<file path="config.mk">
export PLATFORM = ihp-sg13g2
export DESIGN_NAME = mem_dump_reader
export DESIGN_NICKNAME = d
export VERILOG_FILES = /design/src/rtl/mem_dump_reader_pkg.sv /design/src/rtl/mem_dump_reader_word_serializer.sv /design/src/rtl/mem_dump_reader.sv
export SDC_FILE = /design/constraint.sdc
export NUM_CORES = 1
export LEC_CHECK = 0
export BUFFER_PORTS_ARGS = -buffer_cell sg13g2_buf_2
export CORE_AREA = 20 20 342 345
export DETAILED_ROUTE_END_ITERATION = 8
export DIE_AREA = 0 0 362 365
export PLACE_DENSITY = 0.47
export SYNTH_ARGS = -nofsm -noshare
export SYNTH_HDL_FRONTEND = slang
export SYNTH_SLANG_ARGS = --single-unit
</file>
<file path="constraint.sdc">
create_clock -name i_clk -period 1.15 [get_ports i_clk]
set_input_delay 0.115 -clock i_clk [delete_from_list [all_inputs] [get_ports i_clk]]
set_output_delay 0.115 -clock i_clk [all_outputs]
set_load 0.01 [all_outputs]
</file>
<file path="src/rtl/mem_dump_reader_pkg.sv">
// Shared constants and FSM encoding for the data-memory dump reader.
// Default bus geometry matches the MIPS data memory debug port.
package mem_dump_reader_pkg;

    localparam int IO_BUS_SIZE_DEF   = 32;
    localparam int MEM_ADDR_SIZE_DEF = 5;
    localparam int BYTE_SIZE_DEF     = 8;

    localparam int BYTES_PER_WORD = IO_BUS_SIZE_DEF / BYTE_SIZE_DEF;

    // A one-byte word still needs a 1-bit counter to stay legal.
    function automatic int cnt_width(input int n);
        return (n > 1) ? $clog2(n) : 1;
    endfunction

    localparam int BYTE_CNT_W = cnt_width(BYTES_PER_WORD);

    typedef enum logic [1:0] {
        ST_IDLE = 2'd0,
        ST_LOAD = 2'd1,
        ST_SEND = 2'd2,
        ST_DONE = 2'd3
    } state_t;

endpackage

</file>
<file path="src/rtl/mem_dump_reader_word_serializer.sv">
// Word load/shift register with byte counter; emits the MSB byte first.
// Clear has priority so an aborted dump restarts at byte 0.
module mem_dump_reader_word_serializer
    import mem_dump_reader_pkg::*;
#(
    parameter int WORD_W = IO_BUS_SIZE_DEF,
    parameter int BYTE_W = BYTE_SIZE_DEF
) (
    input  logic              i_clk,
    input  logic              i_reset,
    input  logic              i_clear,
    input  logic              i_load,
    input  logic              i_shift,
    input  logic [WORD_W-1:0] i_word,
    output logic [BYTE_W-1:0] o_byte,
    output logic              o_last
);

    localparam int BPW   = WORD_W / BYTE_W;
    localparam int CNT_W = cnt_width(BPW);

    logic [WORD_W-1:0] shift_q;
    logic [CNT_W-1:0]  cnt_q;

    always_ff @(posedge i_clk or negedge i_reset) begin
        if (!i_reset) begin
            shift_q <= '0;
            cnt_q   <= '0;
        end else if (i_clear) begin
            cnt_q   <= '0;
        end else if (i_load) begin
            shift_q <= i_word;
            cnt_q   <= '0;
        end else if (i_shift) begin
            shift_q <= shift_q << BYTE_W;
            cnt_q   <= cnt_q + 1'b1;
        end
    end

    assign o_byte = shift_q[WORD_W-1 -: BYTE_W];
    assign o_last = (cnt_q == CNT_W'(BPW - 1));

endmodule

</file>
<file path="src/rtl/mem_dump_reader.sv">
// Streams the whole data memory image, big-endian, to the debug UART TX.
// FSM and word address live here; byte sequencing is in the serializer.
module mem_dump_reader
    import mem_dump_reader_pkg::*;
#(
    parameter int IO_BUS_SIZE   = IO_BUS_SIZE_DEF,
    parameter int MEM_ADDR_SIZE = MEM_ADDR_SIZE_DEF,
    parameter int BYTE_SIZE     = BYTE_SIZE_DEF
) (
    input  logic                                     i_clk,
    input  logic                                     i_reset,
    input  logic                                     i_start,
    input  logic                                     i_flush,
    input  logic [2**MEM_ADDR_SIZE*IO_BUS_SIZE-1:0]  i_bus_debug,
    input  logic                                     i_tx_ready,
    output logic [BYTE_SIZE-1:0]                     o_tx_data,
    output logic                                     o_tx_valid,
    output logic                                     o_busy,
    output logic                                     o_done,
    output logic [MEM_ADDR_SIZE-1:0]                 o_addr
);

    localparam int WORDS = 2**MEM_ADDR_SIZE;
    localparam logic [MEM_ADDR_SIZE-1:0] LAST_ADDR =
        MEM_ADDR_SIZE'(WORDS - 1);

    state_t                   state_q, state_d;
    logic [MEM_ADDR_SIZE-1:0] addr_q, addr_d;
    logic                     ser_load, ser_shift, ser_clear;
    logic                     ser_last;
    logic [BYTE_SIZE-1:0]     ser_byte;
    logic [IO_BUS_SIZE-1:0]   cur_word;
    logic                     hs;

    assign cur_word = i_bus_debug[addr_q*IO_BUS_SIZE +: IO_BUS_SIZE];
    assign hs       = o_tx_valid & i_tx_ready;

    always_ff @(posedge i_clk or negedge i_reset) begin
        if (!i_reset) begin
            state_q <= ST_IDLE;
            addr_q  <= '0;
        end else begin
            state_q <= state_d;
            addr_q  <= addr_d;
        end
    end

    always_comb begin
        state_d   = state_q;
        addr_d    = addr_q;
        ser_load  = 1'b0;
        ser_shift = 1'b0;
        ser_clear = 1'b0;
        if (i_flush) begin
            state_d   = ST_IDLE;
            addr_d    = '0;
            ser_clear = 1'b1;
        end else begin
            unique case (state_q)
                ST_IDLE: begin
                    if (i_start) begin
                        state_d = ST_LOAD;
                        addr_d  = '0;
                    end
                end
                ST_LOAD: begin
                    ser_load = 1'b1;
                    state_d  = ST_SEND;
                end
                ST_SEND: begin
                    if (hs) begin
                        if (!ser_last) begin
                            ser_shift = 1'b1;
                        end else if (addr_q == LAST_ADDR) begin
                            state_d = ST_DONE;
                        end else begin
                            addr_d  = addr_q + 1'b1;
                            state_d = ST_LOAD;
                        end
                    end
                end
                ST_DONE: begin
                    state_d = ST_IDLE;
                    addr_d  = '0;
                end
                default: state_d = ST_IDLE;
            endcase
        end
    end

    mem_dump_reader_word_serializer #(
        .WORD_W (IO_BUS_SIZE),
        .BYTE_W (BYTE_SIZE)
    ) u_word_serializer (
        .i_clk   (i_clk),
        .i_reset (i_reset),
        .i_clear (ser_clear),
        .i_load  (ser_load),
        .i_shift (ser_shift),
        .i_word  (cur_word),
        .o_byte  (ser_byte),
        .o_last  (ser_last)
    );

    assign o_tx_valid = (state_q == ST_SEND);
    assign o_tx_data  = o_tx_valid ? ser_byte : '0;
    assign o_busy     = (state_q == ST_LOAD) || (state_q == ST_SEND);
    assign o_done     = (state_q == ST_DONE);
    assign o_addr     = addr_q;

endmodule

</file>
# Yosys cells after proc, flatten, opt, wreduce, memory -nomap -nowiden
# Index checks and enable logic that the tools add are counted.
[op_classes] addsub=2 n_eq_ne=9 n_shift=1 mux=25 bitwise=2 reduce_logical=8
[op_table] cell="$shiftx 1024x11->32" count=1
[op_table] cell="$mux 32" count=2
[op_table] cell="$mux 5" count=5
[op_table] cell="$mux 2" count=8
[op_table] cell="$pmux 5 s3" count=1
[op_table] cell="$mux 8" count=1
[op_table] cell="$pmux 2 s4" count=1
[op_table] cell="$mux 1" count=7
[op_table] cell="$eq 2x2->1 const B" count=3
[op_table] cell="$ne 3x2->1 const B" count=2
[op_table] cell="$ne 3x3->1 const B" count=2
[op_table] cell="$add 5x1->5 const B" count=1
[op_table] cell="$eq 5x5->1 const B" count=1
[op_table] cell="$reduce_and 5->1" count=1
[op_table] cell="$reduce_bool 4->1" count=1
[op_table] cell="$reduce_and 3->1" count=1
[op_table] cell="$reduce_bool 3->1" count=1
[op_table] cell="$add 2x1->2 const B" count=1
[op_table] cell="$eq 2x1->1 const B" count=1
[op_table] cell="$logic_not 2->1" count=1
[op_table] cell="$reduce_and 2->1" count=1
[op_table] cell="$reduce_bool 2->1" count=1
[op_table] cell="$and 1x1->1" count=1
[op_table] cell="$logic_or 1x1->1" count=1
[op_table] cell="$not 1->1" count=1
[word_totals] reg_bits=41 inputBits=1029 output_inout_bits=16 wordCells=51

# Depth between registers and ports, before layout
# Gate-level depths: netlist of the first run.
[depth] depth_word=8 mapped_depth=10 depth_no_buf=6

# Hierarchy
# A second synthesis of the first run with hierarchy kept.
[hier_totals] cells_unflattened=907 area_unflattened_um2=19299.4
[by_module_without_submodules] module="mem_dump_reader" n_inst=1 cells_each=722 area_each_um2=16176.8 seq_area_each_um2=342.9
[by_module_without_submodules] module="mem_dump_reader_word_serializer" n_inst=1 cells_each=185 area_each_um2=3122.6 seq_area_each_um2=1665.6

# Worst setup path after synthesis of the first run
# Ideal clock, no wire load.
[synth_timing] path_type="reg-to-reg" startpoint="reg addr_q[0] (netlist: o_addr[0])" endpoint="reg u_word_serializer.shift_q[1]" setup_time_ps=122 t_arrival_ps=1100 required_ps=1028 slack_ps=-72 stages_incl_launch_ff=8 n_path_buf=3 period_less_slack_ps=1222 path_cell_list="dfrbpq_1 buf_8 buf_8 buf_4 mux4_1 mux2_1 a221oi_1 nand2_1"
[synth_via] elab_chain_len=2
[synth_rtl] element="from (decl)" line_no="mem_dump_reader.sv:28" source="logic [MEM_ADDR_SIZE-1:0] addr_q, addr_d;"
[synth_rtl] element="from (signal assigned)" line_no="mem_dump_reader.sv:44" source="addr_q <= addr_d;"
[synth_rtl] element="$shiftx 1024x11->32" line_no="mem_dump_reader.sv:35" source="assign cur_word = i_bus_debug[addr_q*IO_BUS_SIZE +: IO_BUS_SIZE];"
[synth_rtl] element="$mux 32" line_no="mem_dump_reader_word_serializer.sv:31" source="end else if (i_load) begin"
[synth_rtl] element="to (signal assigned)" line_no="mem_dump_reader_word_serializer.sv:32" source="shift_q <= i_word;"
[synth_rtl] element="to (signal assigned)" line_no="mem_dump_reader_word_serializer.sv:35" source="shift_q <= shift_q << BYTE_W;"
[synth_rtl] element="to (decl)" line_no="mem_dump_reader_word_serializer.sv:22" source="logic [WORD_W-1:0] shift_q;"
# Every way passes these cells.
# A chain may end at the register's enable or synchronous reset.

# Worst setup path after layout of the first run
[layout_timing] startpoint="reg addr_q[0] (netlist: o_addr[0])" endpoint="reg u_word_serializer.shift_q[2]"
# The elaborated chain is that of the path after synthesis.

==> flow_summary_export.csv, run 1 <==
group,metric,value,unit
synthesis,ys_top_cells_by_area,"mux4_1 (56%), dfrbpq_1 (11%), a22oi_1 (6.9%)",
drt,drt-total-wl,129000,um
drt,vias,13683,
worst_setup_path,crit_chain,"buf_16, buf_8, buf_8, buf_16, buf_16, mux4_1, mux2_1, nand4_1, nand3_1",
synthesis,synth.avg_cell_area,20.9,um^2
sta,report.final.slew_viol_count,0,
sta,finalCritPeriodShare,1.27,
layout,fin_nets,3135,
synthesis,synth.ff_latch_count,41,
drt,drt-pass1-iter-count,4,
global_routing,track_usage,0.121,
global_routing,grt_pass1_vias,14879,
sta,setup_viol_count_final,36,
sta,grt_setup_unrepaired,"true",
worst_setup_path,rr_worst_depth,9,
floorplanning,die_area,0.132,mm^2
drt,drt_iter0_markers,999,
floorplanning,die_x,362,um
layout,area_growth,80.7,%
worst_setup_path,end_kind,"flop",
flow_run,maxCapViolCount,0,
worst_setup_path,cp.required,1190,ps
global_routing,grt_max_degree,9,
clock_tree,clk_latency,170,ps
sta,fmax,685,MHz
placed_design,port_buffers,1044,
layout,drive_above_1_share,0.631,
worst_setup_path,path_max_fanout,8,
global_routing,overflow,0,
clock_tree,clkTransAtPathRegs,20,ps
floorplanning,start_util,0.170,
drt,routedWlPerCell,60.9,um
synthesis,syn_area,0.0176,mm^2
global_routing,grt_pass1_wl,162000,um
synthesis,yosys_warnings,1,
drt,top_layer_used,"Metal5",
worst_setup_path,crit_top_cell,"buf_16",
worst_hold_path,hold_path.class,"input pin to flop",
sta,timing.final.crit_period,1460,ps
drt,metal3_length,67300,um
worst_setup_path,crit_arrival,1500,ps
layout,multi_input_area,0.0141,mm^2
worst_setup_path,worstSetupPathType,"flop to flop",
clock_tree,hold_buffers,0,
worst_setup_path,slowest_stage,"nand4_1",
layout,final_common_cell,"buf_2",
placed_design,dp_hpwl,119000,um
synthesis,ys_types,34,
power_and_ir_drop,p_leak,4.75,uW
floorplanning,tap_cells,0,
drt,postRouteAntennaNets,0,
clock_tree,htreeDepth,3,
layout,post-route-util,0.308,
sta,setup_ws,-311,ps
clock_tree,cts_buffers,9,
sta,tightest_slew,299,ps
synthesis,synthCells,844,
floorplanning,die_h,365,um
drt,wl_metal2,55800,um
synthesis,ys.flop_type,"dfrbpq_1",
clock_tree,cts_tree,"done",
power_and_ir_drop,finalPower,9210,uW
placed_design,gp_congestion,0.797,
clock_tree,clock-root-buffer,"buf_16",
layout,num-fill-cells,6981,
layout,final_cell_mix,"buf_2 (1099), mux4_1 (259), buf_1 (113), a22oi_1 (112), buf_8 (91)",
drt,drc,0,
worst_hold_path,min_path_cells,2,
sta,fin_skew,3.96,ps
status,violations,"negative setup slack",
power_and_ir_drop,cellPowerDensity,290,mW/mm^2
drt,vias_per_cell,6.47,
worst_setup_path,critPathLaunchType,"flop",
power_and_ir_drop,irDropWorstVdd,7630,uV
synthesis,seq_area_frac_synth,0.114,
layout,regArea,0.00201,mm^2
global_routing,grt_antenna_before_repair,17,
synthesis,synth_area_leader_cell,"mux4_1",
clock_tree,cts_sinks,41,
sta,drv_fanout,0,
floorplanning,core_area,0.103,mm^2
drt,wl_metal4,4400,um
synthesis,syn_nets,1873,
worst_setup_path,worst_path_largest_cell_delay,250,ps
floorplanning,ios,1045,
sta,hold_violations,0,
sta,slew_headroom,0.881,
clock_tree,clockBufferDepth,2,
synthesis,synth.top_cell.area_share,0.561,
status,status,"finished, violations left",
floorplanning,core.rowCount,85,
## flip-flops by register name, indices dropped and copies added (netlist names)
name	count
o_addr	5
state_q	2
u_word_serializer.cnt_q	2
u_word_serializer.shift_q	32
## cell usage after synthesis (13+ instances only)
cell type	instances
nand3_1	67
buf_4	35
o21ai_1	24
and2_1	13
buf_8	20
mux4_1	259
dfrbpq_1	41
mux2_1	22
nand2b_1	14
buf_2	52
nor2_1	21
a22oi_1	112
buf_1	17
nand2_1	83
## cell type report
type	count	area share
Clock inverter	7	0.00120
Multi-Input combinational cell	668	0.442
Timing Repair Buffer	1376	0.478
Antenna cell	3	0.000513
Inverter	10	0.00205
Sequential cell	41	0.0633
Clock buffer	9	0.0128
## final timing paths
| check | slack, ps | to | startpoint |
|---|---|---|---|
| setup / recovery | -310 | u_word_serializer.shift_q[2] | o_addr[0] |
| setup reg to reg | -310 | u_word_serializer.shift_q[2] | o_addr[0] |
| max in group asynchronous | 600 | u_word_serializer.shift_q[28] | i_reset |
| hold reg to reg | 310 | u_word_serializer.shift_q[21] | u_word_serializer.shift_q[13] |
| min in group asynchronous | 370 | o_addr[4] | i_reset |
| hold / removal | 130 | u_word_serializer.cnt_q[1] | i_flush |
## kinds of logic (layout without fill, tap and decap cells)
group	after synthesis	in the layout	synth area share
buffers and inverters	135	1402	0.0958
DFF	41	41	0.114
muxes	281	281	0.584
other	0	3	0
AOI/OAI and AO/OA	159	159	0.0966
and+or+nand+nor	228	228	0.110
## layer usage
metal | up-vias | GRT usage
Metal1 | 6452 | -
Metal2 | 6710 | 0.243
Metal3 | 464 | 0.228
Metal4 | 57 | 0.00974
Metal5 | - | 0.00408
## through the flow
stage	TNS, ps	cell area, um^2	setup WS, ps	instances	hold WS [ps]
3_3_place_gp	-9890	29300	-417	2043	303
5_1_grt	-11380	31800	-385	2114	99.1
6_report	-8210	31800	-311	2114	131
4_1_cts	-8710	30600	-324	2080	103
3_5_place_dp	-10460	29300	-398	2043	300
2_1_floorplan	0	18000	5.40	844	212
## where the power goes
part | internal, uW | switching (uW) | total (uW)
Sequential | 2460 | 211 | 2670
Clock | 1150 | 533 | 1690
Combinational | 3190 | 1660 | 4850
Total | 6810 | 2400 | 9210
## repair_timing
action,CTS,global route
gates cloned,0,0
pin swaps,48,63
setup endpoints to repair,47,40
setup buffers,24,40
resized for setup,100,98
endpoints found under the hold margin,0,0
## worst max-delay path: cells and delay by family (launching register included)
family | cells | cell delay (ps)
buf+inv | 5 | 400
simple gates | 2 | 350
mux | 2 | 340
flops | 1 | 220
Note: power is estimated with default switching activity, not from simulation.
==> run 2: changes to the inputs <==
ABC_AREA = 1   (was default)
CORE_AREA = 20 20 333 336   (was 20 20 342 345)
DIE_AREA = 0 0 353 356   (was 0 0 362 365)
PLACE_DENSITY = 0.54   (was 0.47)
==> run 2 against run 1 <==
Against the previous run: the flow still finishes with violations (negative setup slack); die area fell by 4.9%; combinational power rose by 130%; total power is 71% higher; count of clock-buffer cells in the layout is the same; synthesized area rose by 25%.
==> flow_summary_export.csv, run 2 <==
group,metric,value,unit
status,status,"finished, violations left",
status,violations,"negative setup slack",
synthesis,yosys_warnings,1,
synthesis,synth_area_leader_cell,"nand3_1",
sta,grt_setup_unrepaired,"true",
worst_setup_path,cp.required,1200,ps
clock_tree,clock-root-buffer,"buf_16",
sta,finalCritPeriodShare,1.33,
synthesis,ys_top_cells_by_area,"nand3_1 (28%), nand2b_1 (18%), a21oi_1 (9.5%)",
layout,multi_input_area,0.0162,mm^2
sta,hold_violations,0,
clock_tree,cts_buffers,9,
global_routing,overflow,0,
drt,drt-total-wl,152000,um
layout,post-route-util,0.375,
floorplanning,ios,1045,
power_and_ir_drop,finalPower,15800,uW
placed_design,dp_slack,-520,ps
worst_setup_path,end_kind,"flop",
layout,regArea,0.00201,mm^2
floorplanning,core.rowCount,82,
floorplanning,start_util,0.227,
clock_tree,clk_latency,170,ps
placed_design,place_area,0.0350,mm^2
synthesis,syn_nets,3151,
flow_run,maxCapViolCount,0,
synthesis,synth.top_cell.area_share,0.283,
synthesis,synth_xor_area_frac,0.000660,
synthesis,synth.most_common_cell,"nand3_1",
floorplanning,core_area,0.0969,mm^2
floorplanning,die_x,353,um
clock_tree,clockBufferDepth,2,
global_routing,grt_pass1_wl,199000,um
global_routing,grt_max_degree,9,
global_routing,track_usage,0.151,
layout,regMostFlops,"u_word_serializer.shift_q",
sta,tightest_slew,377,ps
sta,slew_headroom,0.850,
sta,fmax,653,MHz
worst_setup_path,crit_arrival,1580,ps
placed_design,port_buffers,1044,
layout,design_area,0.0363,mm^2
layout,final_cell_mix,"buf_2 (1149), nand3_1 (687), nand2b_1 (444), nand2_1 (242), a21oi_1 (223)",
drt,metal3_length,81700,um
global_routing,grt_pass1_vias,21091,
worst_setup_path,worstSetupPathType,"flop to flop",
drt,wl_metal2,63800,um
placed_design,dp_hpwl,138000,um
synthesis,syn_area,0.0220,mm^2
drt,drc,0,
floorplanning,die_area,0.126,mm^2
layout,final_common_cell,"buf_2",
sta,holdWs,173,ps
drt,wl_metal4,5800,um
power_and_ir_drop,cellPowerDensity,435,mW/mm^2
power_and_ir_drop,p_leak,4.02,uW
synthesis,synth.avg_cell_area,10.4,um^2
drt,postRouteAntennaNets,0,
synthesis,synthCells,2122,
layout,num-fill-cells,6771,
synthesis,seq_area_frac_synth,0.0913,
synthesis,synth_compound_area_frac,0.152,
drt,routedWlPerCell,43.2,um
sta,setup_viol_count_final,38,
power_and_ir_drop,irDropWorstVdd,15300,uV
drt,vias_per_cell,5.84,
synthesis,synth-simple-area-share,0.580,
clock_tree,clkTransAtPathRegs,20,ps
sta,drv_fanout,0,
clock_tree,cts_sinks,41,
sta,timing.final.crit_period,1530,ps
floorplanning,die_h,356,um
sta,fin_skew,3.89,ps
layout,area_growth,65.0,%
sta,report.final.slew_viol_count,0,
placed_design,gp_congestion,0.698,
global_routing,grt_antenna_before_repair,8,
drt,drt_iter0_markers,1459,
clock_tree,hold_buffers,0,
synthesis,synth.ff_latch_count,41,
worst_setup_path,critPathLaunchType,"flop",
synthesis,synth_mux_area_frac,0,
clock_tree,htreeDepth,3,
layout,fin_nets,4535,
drt,vias,20497,
layout,largest_register_ffs,32,
layout,drive_above_1_share,0.411,
synthesis,ys_types,29,
worst_setup_path,path_max_fanout,7,
sta,setup_ws,-381,ps
synthesis,ys.flop_type,"dfrbpq_1",
floorplanning,tap_cells,0,
drt,top_layer_used,"Metal5",
worst_hold_path,hold_path.class,"input pin to flop",
synthesis,synthTopCellsByCount,"nand3_1 (687), nand2b_1 (445), nand2_1 (257)",
clock_tree,cts_tree,"done",
drt,drt-pass1-iter-count,5,
synthesis,synth_comb_area_leader,"simple AND/OR/NAND/NOR gates",
## run 2: path summary, 6_finish.rpt
path | startpoint | to | slack (ps) | depth (start not counted)
worst max-delay path | o_addr[0] | u_word_serializer.shift_q[14] | -380 | 11
worst min-delay path | i_tx_ready | u_word_serializer.cnt_q[0] | 170 | 3
worst min register to register | u_word_serializer.cnt_q[1] | u_word_serializer.cnt_q[1] | 290 | 2
max in group asynchronous | i_reset | u_word_serializer.shift_q[20] | 590 | 3
min in group asynchronous | i_reset | u_word_serializer.cnt_q[1] | 190 | 1
worst max register to register | o_addr[0] | u_word_serializer.shift_q[14] | -380 | 11
## run 2: repair_timing
action / in CTS / in global routing
pin swaps: 85 / 32
endpoints found under the setup margin: 47 / 47
setup buffers: 13 / 7
gates resized for setup: 103 / 34
## run 2: through the flow
step                TNS, ps  std cells
finish               -10520       3512
global route         -15120       3512
CTS                  -10690       3507
detailed placement   -15010       3500
global placement     -14240       3498
floorplan                 0       2122
## run 2: per-layer routing
layer | track usage | up-vias
Metal3 | 0.293 | 737
Metal5 | 0.000349 | -
Metal4 | 0.00141 | 26
Metal2 | 0.308 | 9630
Metal1 | - | 10104
## run 2: cells by family (layout without fill, tap and decap cells)
family,after synthesis,after routing
AO/OA/AOI/OAI,351,351
XOR/XNOR,1,1
buffers and inverters,271,1660
flip-flops,41,41
other,0,1
AND/OR/NAND/NOR,1458,1458
## run 2: final cells by class
| cell class | count | share of cell area |
|---|---|---|
| Antenna cell | 1 | 0.000150 |
| Multi-Input combinational cell | 1810 | 0.448 |
| Clock buffer | 9 | 0.0112 |
| Timing Repair Buffer | 1580 | 0.473 |
| Inverter | 64 | 0.0113 |
| Sequential cell | 41 | 0.0554 |
| Clock inverter | 7 | 0.00105 |
## run 2: where the power goes
group / total, uW / switching, uW / internal, uW
combinational: 11100 / 5700 / 5400
sequential: 3010 / 314 / 2690
clock: 1680 / 521 / 1150
total: 15800 / 6530 / 9250
## run 2: critical path, cell delays in order, from the launching register on
cell and delay (ps):
dfrbpq_2 240, nor2_2 90, buf_16 100, buf_16 80
buf_16 70, a21oi_2 80, nand3_1 270, buf_4 160
nand3_1 40, nand3_1 130, nand3_1 80, nand2_1 50
==> run 3: changes to the inputs <==
BUFFER_PORTS_ARGS = -buffer_cell sg13g2_buf_1   (was -buffer_cell sg13g2_buf_2)
==> run 3 against run 2 <==
Against the previous run: cell area decreased by 4.0%; fmax increased by 0.39%; the run still ends with negative setup slack unresolved; worst setup slack improved by 5.9 ps; critical endpoint is now u_word_serializer.shift_q[8]; total power increased by 1.1%; first-iteration DRC count increased by 10%.
==> flow_summary_export.csv, run 3 (synthesis results as in run 2) <==
group,metric,value,unit
placed_design,port_buffers,1044,
sta,fin_skew,2.98,ps
power_and_ir_drop,seqPwrFrac,0.188,
status,violations,"negative setup slack",
sta,slew_headroom,0.869,
floorplanning,core_area,0.0969,mm^2
drt,drc,0,
floorplanning,die_h,356,um
sta,grt_setup_unrepaired,"true",
placed_design,placedCellCount,3486,
power_and_ir_drop,cellPowerDensity,458,mW/mm^2
global_routing,grt_pass1_wl,197000,um
drt,routedWlPerCell,42.4,um
sta,finalCritPeriodShare,1.33,
floorplanning,core.rowCount,82,
layout,largest_register_ffs,32,
sta,timing.final.crit_period,1530,ps
placed_design,dp_slack,-527,ps
global_routing,grt_antenna_before_repair,9,
global_routing,overflow,0,
layout,drive_above_1_share,0.122,
floorplanning,ios,1045,
power_and_ir_drop,irDropWorstVdd,15200,uV
layout,regMostFlops,"u_word_serializer.shift_q",
placed_design,gp_congestion,0.709,
power_and_ir_drop,switching_share,0.419,
layout,regArea,0.00201,mm^2
sta,holdWs,174,ps
status,status,"finished, violations left",
layout,num-fill-cells,6820,
drt,drt-total-wl,149000,um
sta,hold_violations,0,
clock_tree,clockBufferDepth,2,
sta,setup_ws,-375,ps
worst_setup_path,end_kind,"flop",
clock_tree,clock-root-buffer,"buf_16",
worst_setup_path,critPathLaunchType,"flop",
worst_setup_path,rrSetupSlack,-380,ps
drt,vias,20809,
floorplanning,die_x,353,um
flow_run,maxCapViolCount,0,
global_routing,grt_pass1_vias,21098,
power_and_ir_drop,p_leak,4.06,uW
power_and_ir_drop,p_int,9280,uW
sta,report.final.slew_viol_count,0,
clock_tree,cts_sinks,41,
worst_setup_path,crit_arrival,1580,ps
layout,stdcell_count,3514,
layout,final_common_cell,"buf_1",
worst_setup_path,cp.required,1200,ps
power_and_ir_drop,finalPower,16000,uW
layout,final_cell_mix,"buf_1 (1225), nand3_1 (687), nand2b_1 (445), nand2_1 (240), a21oi_1 (220)",
power_and_ir_drop,p_switching,6680,uW
sta,drv_fanout,0,
drt,drt_iter0_markers,1605,
placed_design,dp_hpwl,135000,um
global_routing,track_usage,0.149,
drt,postRouteAntennaNets,0,
sta,setup_viol_count_final,38,
global_routing,grt_max_degree,9,
sta,tightest_slew,329,ps
power_and_ir_drop,p_comb_frac,0.706,
sta,fmax,656,MHz
layout,fin_nets,4536,
worst_setup_path,path_max_fanout,8,
clock_tree,clkTransAtPathRegs,20,ps
layout,area_growth,58.5,%
drt,drt-pass1-iter-count,5,
power_and_ir_drop,clkPwrFrac,0.106,
clock_tree,cts_tree,"done",
layout,multi_input_area,0.0163,mm^2
clock_tree,cts_buffers,9,
floorplanning,start_util,0.227,
worst_setup_path,worstSetupPathType,"flop to flop",
worst_hold_path,hold_path.class,"input pin to flop",
clock_tree,clk_latency,170,ps
drt,vias_per_cell,5.92,
clock_tree,htreeDepth,3,
floorplanning,die_area,0.126,mm^2
floorplanning,tap_cells,0,
clock_tree,hold_buffers,0,
run 3: cell count changes in the layout (fill, tap and decap cells not counted), moves of 2 or more:
cell	change
buf_2	-1055
buf_1	+1025
buf_8	+35
buf_16	-4
a21oi_1	-3
a21oi_2	+3
nand2_1	-2
nand2_2	+2
run 3: worst max-delay path, cell delays in order, from the launching register on:
cell and delay [ps]:
dfrbpq_2 220, buf_8 100, nand2_2 60, inv_8 60, buf_16 90, buf_16 80, buf_16 70, a22oi_1 100
nand3_1 260, buf_4 150, nand3_1 40, nand3_1 80, nand3_1 50, nand2_1 40
run 3: power by group through the flow:
| stage | sequential, uW | combinational, uW | clock [uW] |
|---|---|---|---|
| floorplan | 2830 | 5800 | 0 |
| global placement | 3000 | 10200 | 0 |
| detailed placement | 3000 | 10300 | 0 |
| CTS | 3000 | 10900 | 1690 |
| global route | 3040 | 12300 | 1750 |
| finish | 3000 | 11300 | 1690 |
run 3: final timing paths:
path,start,cells after the start,end
max,o_addr[0],13,u_word_serializer.shift_q[8]
min,i_start,3,state_q[1]
max reg2reg,o_addr[0],13,u_word_serializer.shift_q[8]
min reg2reg,u_word_serializer.cnt_q[1],2,u_word_serializer.cnt_q[1]
max in group asynchronous,i_reset,3,u_word_serializer.shift_q[0]
min in group asynchronous,i_reset,1,state_q[0]
run 3: cell type report:
cell class | instances | area share
Multi-Input combinational cell | 1810 | 0.467
Timing Repair Buffer | 1581 | 0.450
Sequential cell | 41 | 0.0578
Inverter | 64 | 0.0119
Clock buffer | 9 | 0.0117
Clock inverter | 7 | 0.00109
Antenna cell | 2 | 0.000312
run 3: what timing repair did:
item	4_1_cts	5_1_grt
setup endpoints to repair	46	46
setup buffers	15	6
resized for setup	129	43
pin swaps	84	60
run 3: metrics by stage:
stage,util,setup TNS [ps],cell area (um^2)
after global placement,0.341,-10920,33000
after detailed placement,0.341,-12360,33000
after CTS,0.356,-9830,34500
after floorplan,-,0,22000
final,0.360,-9870,34900
after global routing,0.360,-13940,34900
run 3: metal layers:
metal / global-route usage / wire length, um
Metal2: 0.307 / 61500
Metal3: 0.283 / 79600
Metal4: 0.00457 / 7450
Metal5: 0.000456 / 335
